$ cat src/rtl/apb_pkg.sv
// Shared types for the APB3 requester bridge: FSM states, bus widths and the
// response record returned to the command side.
package apb_pkg;

  localparam int APB_ADDR_W = 32;
  localparam int APB_DATA_W = 32;

  typedef enum logic [1:0] {
    IDLE   = 2'd0,
    SETUP  = 2'd1,
    ACCESS = 2'd2,
    RESP   = 2'd3
  } apb_mst_state_t;

  typedef struct packed {
    logic [APB_DATA_W-1:0] rdata;
    logic                  slverr;
    logic                  timeout;
  } apb_rsp_t;

endpackage

$ cat src/rtl/apb_wait_timer.sv
// Saturating wait-state counter; flags the last permitted ACCESS wait cycle.
module apb_wait_timer #(
  parameter int TIMEOUT_CYCLES = 64
) (
  input  logic clk,
  input  logic rst,
  input  logic clear,
  input  logic enable,
  output logic expired
);

  // Keep at least one bit so a disabled watchdog still elaborates cleanly.
  localparam int CW = (TIMEOUT_CYCLES < 1) ? 1 : $clog2(TIMEOUT_CYCLES + 1);
  localparam logic [CW-1:0] CNT_MAX  = CW'(TIMEOUT_CYCLES);
  localparam logic [CW-1:0] CNT_LAST = CW'((TIMEOUT_CYCLES == 0) ? 0 : TIMEOUT_CYCLES - 1);

  logic [CW-1:0] cnt;

  always_ff @(posedge clk) begin
    if (rst || clear) begin
      cnt <= '0;
    end else if (enable && (cnt != CNT_MAX)) begin
      cnt <= cnt + 1'b1;
    end
  end

  assign expired = (TIMEOUT_CYCLES != 0) && (cnt == CNT_LAST);

endmodule

$ cat src/rtl/apb_master_bridge.sv
// APB3 requester: accepts one valid/ready command, runs a single SETUP/ACCESS
// transfer with a wait-state watchdog and returns the outcome on a response channel.
module apb_master_bridge
  import apb_pkg::*;
#(
  parameter int ADDR_W         = APB_ADDR_W,
  parameter int DATA_W         = APB_DATA_W,
  parameter int TIMEOUT_CYCLES = 64
) (
  input  logic              _PCLK,
  input  logic              _PRESET,
  input  logic              cmd_valid,
  output logic              cmd_ready,
  input  logic              cmd_write,
  input  logic [ADDR_W-1:0] cmd_addr,
  input  logic [DATA_W-1:0] cmd_wdata,
  output logic              rsp_valid,
  input  logic              rsp_ready,
  output logic [DATA_W-1:0] rsp_rdata,
  output logic              rsp_slverr,
  output logic              rsp_timeout,
  output logic              _PSEL1,
  output logic              _PENABLE,
  output logic              _PWRITE,
  output logic [ADDR_W-1:0] _PADDR,
  output logic [DATA_W-1:0] _PWDATA,
  input  logic [DATA_W-1:0] _PRDATA,
  input  logic              _PREADY,
  input  logic              _PSLVERR
);

  apb_mst_state_t state;
  apb_rsp_t       rsp_q;
  logic           expired;

  apb_wait_timer #(
    .TIMEOUT_CYCLES(TIMEOUT_CYCLES)
  ) u_wait_timer (
    .clk    (_PCLK),
    .rst    (_PRESET),
    .clear  (state != ACCESS),
    .enable ((state == ACCESS) && !_PREADY),
    .expired(expired)
  );

  always_ff @(posedge _PCLK) begin
    if (_PRESET) begin
      state     <= IDLE;
      cmd_ready <= 1'b0;
      rsp_valid <= 1'b0;
      rsp_q     <= '0;
      _PSEL1    <= 1'b0;
      _PENABLE  <= 1'b0;
      _PWRITE   <= 1'b0;
      _PADDR    <= '0;
      _PWDATA   <= '0;
    end else begin
      case (state)
        IDLE: begin
          cmd_ready <= 1'b1;
          _PSEL1    <= 1'b0;
          _PENABLE  <= 1'b0;
          if (cmd_valid && cmd_ready) begin
            _PWRITE   <= cmd_write;
            _PADDR    <= cmd_addr;
            _PWDATA   <= cmd_wdata;
            _PSEL1    <= 1'b1;
            cmd_ready <= 1'b0;
            state     <= SETUP;
          end
        end
        SETUP: begin
          _PENABLE <= 1'b1;
          state    <= ACCESS;
        end
        ACCESS: begin
          // A completing handshake beats the watchdog in the same cycle.
          if (_PREADY) begin
            rsp_q.slverr  <= _PSLVERR;
            rsp_q.timeout <= 1'b0;
            rsp_q.rdata   <= (!_PWRITE && !_PSLVERR) ? APB_DATA_W'(_PRDATA) : '0;
            _PSEL1        <= 1'b0;
            _PENABLE      <= 1'b0;
            rsp_valid     <= 1'b1;
            state         <= RESP;
          end else if (expired) begin
            rsp_q.slverr  <= 1'b1;
            rsp_q.timeout <= 1'b1;
            rsp_q.rdata   <= '0;
            _PSEL1        <= 1'b0;
            _PENABLE      <= 1'b0;
            rsp_valid     <= 1'b1;
            state         <= RESP;
          end
        end
        RESP: begin
          if (rsp_ready) begin
            rsp_valid <= 1'b0;
            cmd_ready <= 1'b1;
            state     <= IDLE;
          end
        end
        default: state <= IDLE;
      endcase
    end
  end

  assign rsp_rdata   = rsp_q.rdata[DATA_W-1:0];
  assign rsp_slverr  = rsp_q.slverr;
  assign rsp_timeout = rsp_q.timeout;

endmodule

$ cat config.mk
export PLATFORM = ihp-sg13g2
export DESIGN_NAME = apb_master_bridge
export DESIGN_NICKNAME = d
export VERILOG_FILES = /design/src/rtl/apb_pkg.sv /design/src/rtl/apb_wait_timer.sv /design/src/rtl/apb_master_bridge.sv
export SDC_FILE = /design/constraint.sdc
export NUM_CORES = 1
export LEC_CHECK = 0
export ABC_AREA = 0
export BUFFER_PORTS_ARGS = -buffer_cell sg13g2_buf_2
export CAP_MARGIN = 20
export CORE_MARGIN = 20
export CORE_UTILIZATION = 44
export CTS_CLUSTER_SIZE = 7
export DETAILED_ROUTE_END_ITERATION = 7
export GPL_TIMING_DRIVEN = 0
export PLACE_DENSITY_LB_ADDON = 0.1
export SLEW_MARGIN = 20
export SYNTH_ARGS = -nofsm -noshare
export SYNTH_HDL_FRONTEND = slang
export SYNTH_HIERARCHICAL = 1
export SYNTH_SLANG_ARGS = --single-unit
export TNS_END_PERCENT = 5
$ cat constraint.sdc
create_clock -name _PCLK -period 4.3 [get_ports _PCLK]
set_clock_uncertainty 0.15 [all_clocks]
set_input_delay 0 -clock _PCLK [delete_from_list [all_inputs] [get_ports _PCLK]]
set_output_delay 0 -clock _PCLK [all_outputs]
set_load 0.02 [all_outputs]
==> key figures, run 1 <==
Pwr
  – Leakage power total: 494 nW
  – VDD IR-drop max: approximately 1200 µV
  – Power Density: about 170 nW/µm²

Synthesis
  – Top_reg_cell synth: dfrbpq_1
  – Post-synth top area share: between 50% and 60%
  – Synth Register Bits: approximately 110
  – Sequential area share after synthesis: a little under 60%
  – Area leader, netlist: dfrbpq_1
  – Cells after Synth: around 530
  – Syn Std Cell Area: approximately 9500 µm²
  – Synth warnings: 4
  – Mean post-synth cell area: about 18 µm²
  – Synth area leaders: dfrbpq_1 58%, a21oi_1 10%, o21ai_1 9.4%, nand3_1 6.4%, nand4_1 3.8%
  – Netlist cell types: 30

Final layout
  – P&R area growth vs syn: 61.6%
  – Antenna cells: 0
  – Final nets: about 1,100
  – Finished Layout Cells: around 1,000
  – Layout Utilization: a little over 70%
  – Share of cells above drive strength 1: between 20% and 30%

Setup path
  – Crit path buf inv count: 6
  – Register-to-register path setup slack: 1.91 ns
  – WP depth: 9
  – Setup crit end: rsp_rdata[22]
  – Delay of the slowest critical-path stage: about 0.42 ns
  – Crit path DAT: about 2.4 ns
  – Req. time, crit path: 4.33 ns
  – Reg-to-reg critical path endpoint: rsp_rdata[22]
  – Worst Setup Start Kind: flip-flop
  – Largest delay share family, worst path: buffers and inverters
  – Worst setup startpoint: state[1]
  – CP Capture Type: flip-flop
  – CP Max Fanout: 8
  – Critical R2R Launch: state[1]
  – FF-to-FF path depth: 9
  – CP cell instances: nor2b_2, buf_8, buf_1, buf_8, buf_1, nand4_1, dlygate4sd3_1, a21oi_1, dlygate4sd3_1
  – Slowest CP cell: dlygate4sd3_1
  – Crit Path Class: flip-flop to flip-flop

Clock network
  – Worst-Skew Late Latency: 0.30 ns
  – Root buf cell: buf_8
  – Clock tree buffer depth: 2
  – CTS tree: built
  – Htree depth: 4
  – CTS clk-pin slew, worst paths: roughly 0.030 ns
  – Clock sinks: between 100 and 150
  – Cts bufs inserted: 17
  – Hold-fix buffers, CTS: roughly 120
  – Resize count post-CTS: 0
  – # Post-CTS Setup Buffers: 0

Timing
  – Final Hold Vio Count: 0
  – # setup viols final: 0
  – Min cycle time layout: 2.39 ns
  – Setup WS post-layout: ~1.9 ns
  – Fmax: between 0.4 and 0.5 GHz
  – Final worst-path cycle share: 55.6%
  – Max-fanout violation count: 1
  – Measured slew at the worst slew-check pin: between 0.2 and 0.3 ns
  – RSZ-0062 raised after global routing: false
  – Slew Limit Fails: 0
  – Setup TNS: 0 ns
  – Slew headroom: around nine tenths

Die
  – Die Ht: about 190 µm
  – Initial core utilization: 45.0%
  – Die area: about 35,000 µm²
  – Die W: roughly 190 µm
  – Ports: about 200
  – Core Box Area: approximately 21,000 µm²
  – Tapcells: 0
  – Row cnt: 38

Global route
  – GRT overflow: 0
  – Largest net degree at the start of global routing: 17
  – Antenna violations before repair: 0
  – Gr usage total: 10.8%
  – First-pass GRT wire length: 42.3 mm
  – Number of global-route vias before repair: 6,087

Drt
  – Initial DRC count: about 370
  – Overall routed net length: roughly 28 mm
  – Wire length on Metal2: 15.0 mm
  – Via count: around 5,800
  – Vias/cell: 5.55
  – DR top layer: Metal5
  – Post-route DRC: 0
  – Metal4 wire len: approximately 1.2 mm
  – WL/cell: 26.8 µm
  – DRT antenna net count: 0
  – Metal3 WL post-DR: between 10 and 15 mm
  – DR pass1 iterations: 5

Placement
  – Port Buffers: around 200
  – Placed Instances: between 900 and 1,000
  – Hpwl dp: 20.7 mm
  – RD Place Congestion: around 0.57
  – Pre-CTS WS: about 2.6 ns

Worst hold path
  – HP Class: input port to flip-flop
  – HP Start: cmd_valid

Status
  – Outcome: finished with violations
  – Failing checks: max-fanout violations

Flow run
  – Max Cap Viol: 0
-- report_power, final --
group	total, mW	internal [mW]	switching (mW)
clock network	0.842	0.557	0.285
logic	0.344	0.162	0.181
registers	1.48	1.47	0.0167
-- synth_stat cells (all sizes together), types with 3 or more instances --
| library cell | number |
|---|---|
| inv | 5 |
| nor2b | 6 |
| or2 | 3 |
| nor3 | 4 |
| o21ai | 98 |
| dfrbpq | 112 |
| nand3 | 67 |
| nand4 | 33 |
| and2 | 6 |
| a21oi | 105 |
| nand2 | 8 |
| nor2 | 9 |
| buf | 60 |
-- placed cells by master (no fill, tap or decap), types with 2 or more instances in the layout --
master / n
tiehi: 112
nand4_1: 33
xor2_1: 2
buf_16: 16
buf_8: 8
a21oi_1: 105
dlygate4sd3_1: 124
a22oi_1: 2
nor3_1: 3
mux2_1: 2
dfrbpq_1: 112
nor2b_1: 5
buf_4: 8
nand3_1: 67
nand2_1: 8
nor2_1: 7
buf_2: 218
buf_1: 87
or2_1: 3
o21ai_1: 98
a221oi_1: 2
nor2_2: 2
and2_1: 6
inv_1: 4
-- logic make-up after synthesis --
kind of cell	synth area share [%]
flip-flops	58.0
other	0.153
multiplexers	0.383
AND/OR/NAND/NOR	14.1
AO/OA/AOI/OAI	20.0
buffers and inverters	6.98
XOR/XNOR	0.460
-- final cells by class --
class | instances | area [µm²]
fillers | 913 | 5730
multi-input cells | 352 | 3310
flip-flops and latches | 112 | 5490
clock buffers | 17 | 749
repair buffers | 384 | 4280
inverters | 5 | 29.0
tie cells | 112 | 813
plain buffers | 60 | 631
-- worst register-to-register path, stage by stage (launching register included) --
cell and delay [ns]:
dfrbpq_1 0.26, nor2b_2 0.18, buf_8 0.10, buf_1 0.23, buf_8 0.14, buf_1 0.18
nand4_1 0.14, dlygate4sd3_1 0.42, a21oi_1 0.10, dlygate4sd3_1 0.39
-- through the flow --
step | hold slack [ns] | power (mW) | area, µm²
6_report | 0.0235 | 2.67 | 15300
5_1_grt | 0.0365 | 2.75 | 15300
4_1_cts | 0.00702 | 2.68 | 15300
3_5_place_dp | 0.0273 | 1.77 | 12500
3_3_place_gp | 0.0247 | 1.74 | 12100
2_1_floorplan | -0.0407 | 1.64 | 10300
-- state kept, by name (all words and copies together), names as in the netlist --
name and flops:
cmd_ready 1, _PWDATA 32, _PENABLE 1, state 2, u_wait_timer/cnt 7, _PADDR 32, _PWRITE 1, rsp_timeout 1
_PSEL1 1, rsp_rdata 32, rsp_slverr 1, rsp_valid 1
-- layer usage --
| metal | track usage [%] | vias up |
|---|---|---|
| Metal2 | 28.3 | 2664 |
| Metal4 | 0.535 | 2 |
| Metal1 | - | 2927 |
| Metal3 | 15.9 | 189 |
| Metal5 | 0 | - |
-- worst min-delay path by stage --
| stage | endpoint | slack (ns) | depth (start not counted) |
|---|---|---|---|
| finish | _PWRITE | 0.02 | 6 |
| CTS | _PWRITE | 0.007 | 6 |
| floorplan | _PADDR[0] | -0.04 | 2 |
| global placement | _PWDATA[21] | 0.02 | 3 |
| global route | _PWRITE | 0.04 | 6 |
| detailed placement | _PWDATA[14] | 0.03 | 3 |
Power figures use the tool's default switching activity.
==> run 2, diff against run 1 <==
ABC_AREA = 1   (was 0)
clock period = 2.5 ns   (was 4.3 ns; I/O delays follow)
==> run 2 against run 1 <==
Compared with the run above:
- the run still ends with max-fanout violations unresolved
- sequential cell count is the same
- first-iteration DRC count shrank 26%
- area after synthesis decreased by 0.31%
- clock power is 72% higher
- maximum frequency is 29% higher
- routed wire length down 7.7%
- core utilization down 1.2 points
- final cell count up 3.3%
- critical path depth rose by 1
- setup slack got worse by 1.3 ns
- die area fell by 0.24%
- critical path type unchanged
==> key figures, run 2 <==
Clock network
  – Cts bufs inserted: 17
  – CTS clk-pin slew, worst paths: ~0.03 ns
  – Root buf cell: buf_8
  – Htree depth: 4
  – Worst-Skew Late Latency: 0.29 ns
  – # Post-CTS Setup Buffers: 0
  – CTS tree: built
  – Resize count post-CTS: 0
  – Clock sinks: roughly 110
  – Hold-fix buffers, CTS: roughly 120
  – Clock tree buffer depth: 2

Synthesis
  – Post-synth top area share: between 50 and 60%
  – Cells after Synth: approximately 590
  – Largest family of logic cells by synthesized area: simple AND/OR/NAND/NOR gates
  – Synth Register Bits: around 110
  – Synth warnings: 4
  – Simple-gate share of the synthesized area: between 20% and 30%
  – Top_reg_cell synth: dfrbpq_1
  – Count leader, synth: nor2_1
  – Synth area leaders: dfrbpq_1 58%, nor2_1 11%, nor3_1 9.7%, nand2_1 6.3%, a21oi_1 3.7%
  – Mean post-synth cell area: 15.9 µm²
  – Multiplexer share of the synthesized area: 0%
  – Most common library cells after synthesis: 143 x nor2_1, 112 x dfrbpq_1, 101 x nor3_1
  – Syn Std Cell Area: 9440 µm²
  – Netlist cell types: 22
  – Compound-Gate Fraction of Synth Area: roughly 3.8%
  – Sequential area share after synthesis: a little under 60%
  – Area leader, netlist: dfrbpq_1
  – Xor and xnor area share after synthesis: 0%

Final layout
  – Layout Utilization: 71.5%
  – Most frequent cells in the layout: 207 x buf_2, 143 x nor2_1, 115 x dlygate4sd3_1
  – Most common cell after layout, fill and taps aside: buf_2
  – P&R area growth vs syn: 58.8%
  – FF/Latch Area: around 5500 µm²
  – Antenna cells: 0
  – Share of cells above drive strength 1: 23.8%
  – Final design area excluding fillers: ~15,000 µm²
  – Final nets: 1,181
  – Multi-input gate area: about 3200 µm²
  – Fill cell count: ~1,000

Die
  – Initial core utilization: between 40% and 50%
  – Die area: ~35,000 µm²
  – Die W: between 150 and 200 µm
  – Row cnt: 38
  – Tapcells: 0
  – Die Ht: 186 µm
  – Core Box Area: 21,000 µm²
  – Ports: between 200 and 250

Timing
  – Fmax: around 0.54 GHz
  – RSZ-0062 raised after global routing: false
  – Final Hold Vio Count: 0
  – Min cycle time layout: ~1.9 ns
  – Setup TNS: 0 ns
  – Slew headroom: 87.9%
  – # setup viols final: 0
  – Slew Limit Fails: 0
  – Max-fanout violation count: 1
  – Measured slew at the worst slew-check pin: 0.303 ns
  – Final worst-path cycle share: between 70% and 80%

Pwr
  – Power Density: between 300 and 400 nW/µm²
  – Design Power: approximately 5.5 mW
  – VDD IR-drop max: 6970 µV
  – Leakage power total: about 490 nW

Setup path
  – Slowest CP cell: dlygate4sd3_1
  – CP cell instances: inv_2, nor2_2, inv_2, nor2_1, nor2b_1, nand3_1, nand2_1, dlygate4sd3_1, nor2b_1, dlygate4sd3_1
  – Crit path DAT: ~1.9 ns
  – CP Capture Type: flip-flop
  – Delay of the slowest critical-path stage: approximately 0.37 ns
  – CP Max Fanout: 5
  – Worst Setup Start Kind: flip-flop
  – Req. time, crit path: roughly 2.5 ns
  – Crit Path Class: flip-flop to flip-flop

Drt
  – Via count: 5,356
  – Vias/cell: around 5
  – Initial DRC count: 270
  – DR top layer: Metal5
  – Post-route DRC: 0
  – Wire length on Metal2: approximately 15 mm
  – DR pass1 iterations: 4
  – Metal4 wire len: roughly 640 µm
  – Metal3 WL post-DR: 10.3 mm
  – WL/cell: between 20 and 25 µm
  – DRT antenna net count: 0
  – Overall routed net length: ~26 mm

Global route
  – Largest net degree at the start of global routing: 17
  – Number of global-route vias before repair: between 5,000 and 6,000
  – Antenna violations before repair: 0
  – Gr usage total: roughly 9.9%
  – GRT overflow: 0
  – First-pass GRT wire length: 38.4 mm

Worst hold path
  – HP Class: input port to flip-flop

Placement
  – Port Buffers: around 200
  – Placed cell area: 12,400 µm²
  – Hpwl dp: 19.0 mm
  – RD Place Congestion: between 0.5 and 0.6

Status
  – Failing checks: max-fanout violations
  – Outcome: finished with violations

Flow run
  – Max Cap Viol: 0
run 2: power by group:
| part | internal [mW] | switching, mW |
|---|---|---|
| combinational | 0.533 | 0.630 |
| clock | 0.958 | 0.489 |
| sequential | 2.77 | 0.0905 |
run 2: metrics by stage:
step / setup WS (ns) / hold WS, ns / instances
2_1_floorplan: 1.30 / -0.0324 / 702
4_1_cts: 0.661 / 0.0240 / 1076
3_5_place_dp: 0.857 / 0.0348 / 944
6_report: 0.644 / 0.0352 / 1076
3_3_place_gp: 1.14 / 0.0329 / 907
5_1_grt: 0.554 / 0.0664 / 1076
run 2: area by class of cell:
class / instances / area share, %
Buffer: 40 / 3.33
Multi-Input combinational cell: 391 / 21.2
Sequential cell: 112 / 36.6
Timing Repair Buffer: 357 / 26.7
Clock buffer: 17 / 5.00
Inverter: 47 / 1.75
Tie cell: 112 / 5.42
run 2: final timing paths:
check,startpoint,end,slack (ns),depth (start not counted)
min,_PSLVERR,rsp_rdata[16],0.04,7
max,state[1],u_wait_timer/cnt[6],0.64,10
min reg2reg,rsp_slverr,rsp_slverr,0.14,2
max reg2reg,state[1],u_wait_timer/cnt[6],0.64,10
run 2: kinds of logic (layout without fill, tap and decap cells):
logic type      count (synthesis)  after routing
other cells                     2            112
flops                         112            112
simple gates                  351            351
compound gates                 40             40
buf+inv                        87            461
run 2: routing by layer:
metal	global-route usage, %	vias up
Metal1	-	2824
Metal2	26.8	2420
Metal3	13.8	110
Metal4	0.458	2
Metal5	0	-
run 2: critical path: cells and delay by family (launching register included):
family                 cells  cell delay [ns]
flip-flops                 1             0.22
buffers and inverters      4             0.86
AND/OR/NAND/NOR            6             0.51
==> run 3, diff against run 2 <==
ABC_AREA = 0   (was 1)
clock period = 1.9 ns   (was 2.5 ns; I/O delays follow)
==> run 3 against run 2 <==
Compared with the run above:
- the flow still finishes with violations (max-fanout violations)
- core utilization grew 0.39 points
- critical path depth is 2 lower
- via count increased by 7.3%
- die area is 0.24% higher
- routed wire length is 7.4% higher
- largest cell class unchanged
==> key figures, run 3 (synthesis results as in run 1) <==
Timing
  – Min cycle time layout: about 1.7 ns
  – Slew Limit Fails: 0
  – Setup WS post-layout: between 0.15 and 0.2 ns
  – Fmax: 0.575 GHz
  – RSZ-0062 raised after global routing: false
  – Slew headroom: around 90%
  – Measured slew at the worst slew-check pin: about 0.26 ns
  – WHS: around 0.026 ns
  – Final Hold Vio Count: 0
  – Max-fanout violation count: 1
  – # setup viols final: 0
  – Final worst-path cycle share: about 91%
  – Setup TNS: 0 ns

Global route
  – Number of global-route vias before repair: slightly above 6,000
  – Metal3 Usage GRT: 15.9%
  – GRT Metal4 Usage: less than 1%
  – GRT Metal2 Usage: approximately 28%
  – Largest net degree at the start of global routing: 17
  – Gr busiest metal: Metal2
  – First-pass GRT wire length: around 42 mm
  – Gr usage total: 10.7%
  – GRT overflow: 0
  – Antenna violations before repair: 0

Status
  – Outcome: finished with violations
  – Failing checks: max-fanout violations

Setup path
  – Setup crit end: u_wait_timer/cnt[4]
  – CP Max Fanout: 8
  – Req. time, crit path: around 1.9 ns
  – FF-to-FF path depth: 8
  – Crit path DAT: about 1.8 ns
  – CP cell instances: nor2b_2, inv_2, buf_2, buf_1, nor2_1, and4_1, nand2_1, mux2_1
  – Slowest CP cell: dfrbpq_1
  – Worst Setup Start Kind: flip-flop
  – Worst setup startpoint: state[1]
  – CP Capture Type: flip-flop
  – Register-to-register path setup slack: between 0.15 and 0.2 ns
  – Critical R2R Launch: state[1]
  – Delay of the slowest critical-path stage: 0.26 ns
  – Crit Path Class: flip-flop to flip-flop
  – Reg-to-reg critical path endpoint: u_wait_timer/cnt[4]

Die
  – Tapcells: 0
  – Initial core utilization: ~45%
  – Die Ht: 187 µm
  – Die W: around 190 µm
  – Ports: just over 200
  – Die area: 34,900 µm²
  – Core Box Area: 21,000 µm²
  – Row cnt: 38

Clock network
  – Clock sinks: 112
  – Clock tree buffer depth: 2
  – Worst-Skew Late Latency: 0.30 ns
  – Root buf cell: buf_8
  – Cts bufs inserted: 17
  – Htree depth: 4
  – # Post-CTS Setup Buffers: 0
  – CTS tree: built
  – CTS clk-pin slew, worst paths: around 0.030 ns

Final layout
  – Most common cell after layout, fill and taps aside: buf_2
  – Layout Utilization: a little under three quarters
  – Fill cell count: roughly 920
  – Most frequent cells in the layout: 220 x buf_2, 113 x dlygate4sd3_1, 112 x dfrbpq_1, 112 x tiehi, 105 x a21oi_1
  – Final nets: 1,136
  – Antenna cells: 0
  – Share of cells above drive strength 1: 25.0%
  – P&R area growth vs syn: 59.7%

Drt
  – Initial DRC count: around 460
  – Via count: roughly 5,700
  – Metal3 WL post-DR: about 12 mm
  – Wire length on Metal2: between 10 and 15 mm
  – Post-route DRC: 0
  – Vias/cell: ~5.6
  – Metal4 wire len: around 1.2 mm
  – WL/cell: 26.8 µm
  – Overall routed net length: roughly 28 mm
  – DRT antenna net count: 0
  – DR pass1 iterations: 4

Placement
  – Pre-CTS WS: around 0.18 ns
  – RD Place Congestion: roughly 0.57
  – Port Buffers: 205
  – Hpwl dp: about 21 mm

Pwr
  – VDD IR-drop max: between 4000 and 5000 µV
  – Leakage power total: 502 nW
  – Power Density: between 300 and 400 nW/µm²

Worst hold path
  – HP Class: input port to flip-flop

Flow run
  – Max Cap Viol: 0
[run 3: changes by cell type in the layout (fill, tap and decap cells not counted), moves of 27 or more]
cell	change
nor2_1	-136
inv_1	-39
o21ai_1	+96
nor3_1	-98
a21oi_1	+67
nand3_1	+64
nand4_1	+33
nand2_1	-74
buf_1	+27
[run 3: area by class of cell]
type	count	area, µm²	share of cell area, %
plain buffers	60	631	4.18
tie cells	112	813	5.37
clock buffers	17	749	4.96
flip-flops and latches	112	5490	36.3
repair buffers	373	4110	27.2
multi-input cells	352	3310	21.9
inverters	5	29.0	0.192
[run 3: timing repair]
item,4_1_cts,5_1_grt
resized for setup,0,2
hold buffers,113,0
endpoints found under the setup margin,0,1
endpoints found under the hold margin,112,0
[run 3: worst min path at each step]
stage	cells after the start	slack, ns	start	to
2_1_floorplan	2	-0.04	cmd_addr[0]	_PADDR[0]
3_3_place_gp	3	0.02	cmd_wdata[21]	_PWDATA[21]
5_1_grt	6	0.04	cmd_valid	_PWRITE
6_report	6	0.03	cmd_valid	_PWRITE
3_5_place_dp	3	0.03	cmd_wdata[14]	_PWDATA[14]
4_1_cts	6	0.007	cmd_valid	_PWRITE
[run 3: layer usage]
layer / share of wire, % / vias up
Metal1: - / 2908
Metal5: 0.072 / -
Metal3: 42 / 191
Metal4: 4.3 / 3
Metal2: 53 / 2644
[run 3: critical path: cells and delay by family (launching register included)]
family / cells / cell delay, ns
AND/OR/NAND/NOR: 4 / 0.72
buffers and inverters: 3 / 0.36
flip-flops: 1 / 0.26
multiplexers: 1 / 0.14
[run 3: power by group]
part,switching (mW),internal [mW]
Clock,0.645,1.26
Combinational,0.409,0.365
Sequential,0.0378,3.32
[run 3: through the flow]
step,cell area [µm²],std cells,power (mW)
2_1_floorplan,10300,641,3.72
3_3_place_gp,12100,846,3.95
3_5_place_dp,12500,901,4.00
4_1_cts,15100,1031,6.07
5_1_grt,15100,1031,6.22
6_report,15100,1031,6.04
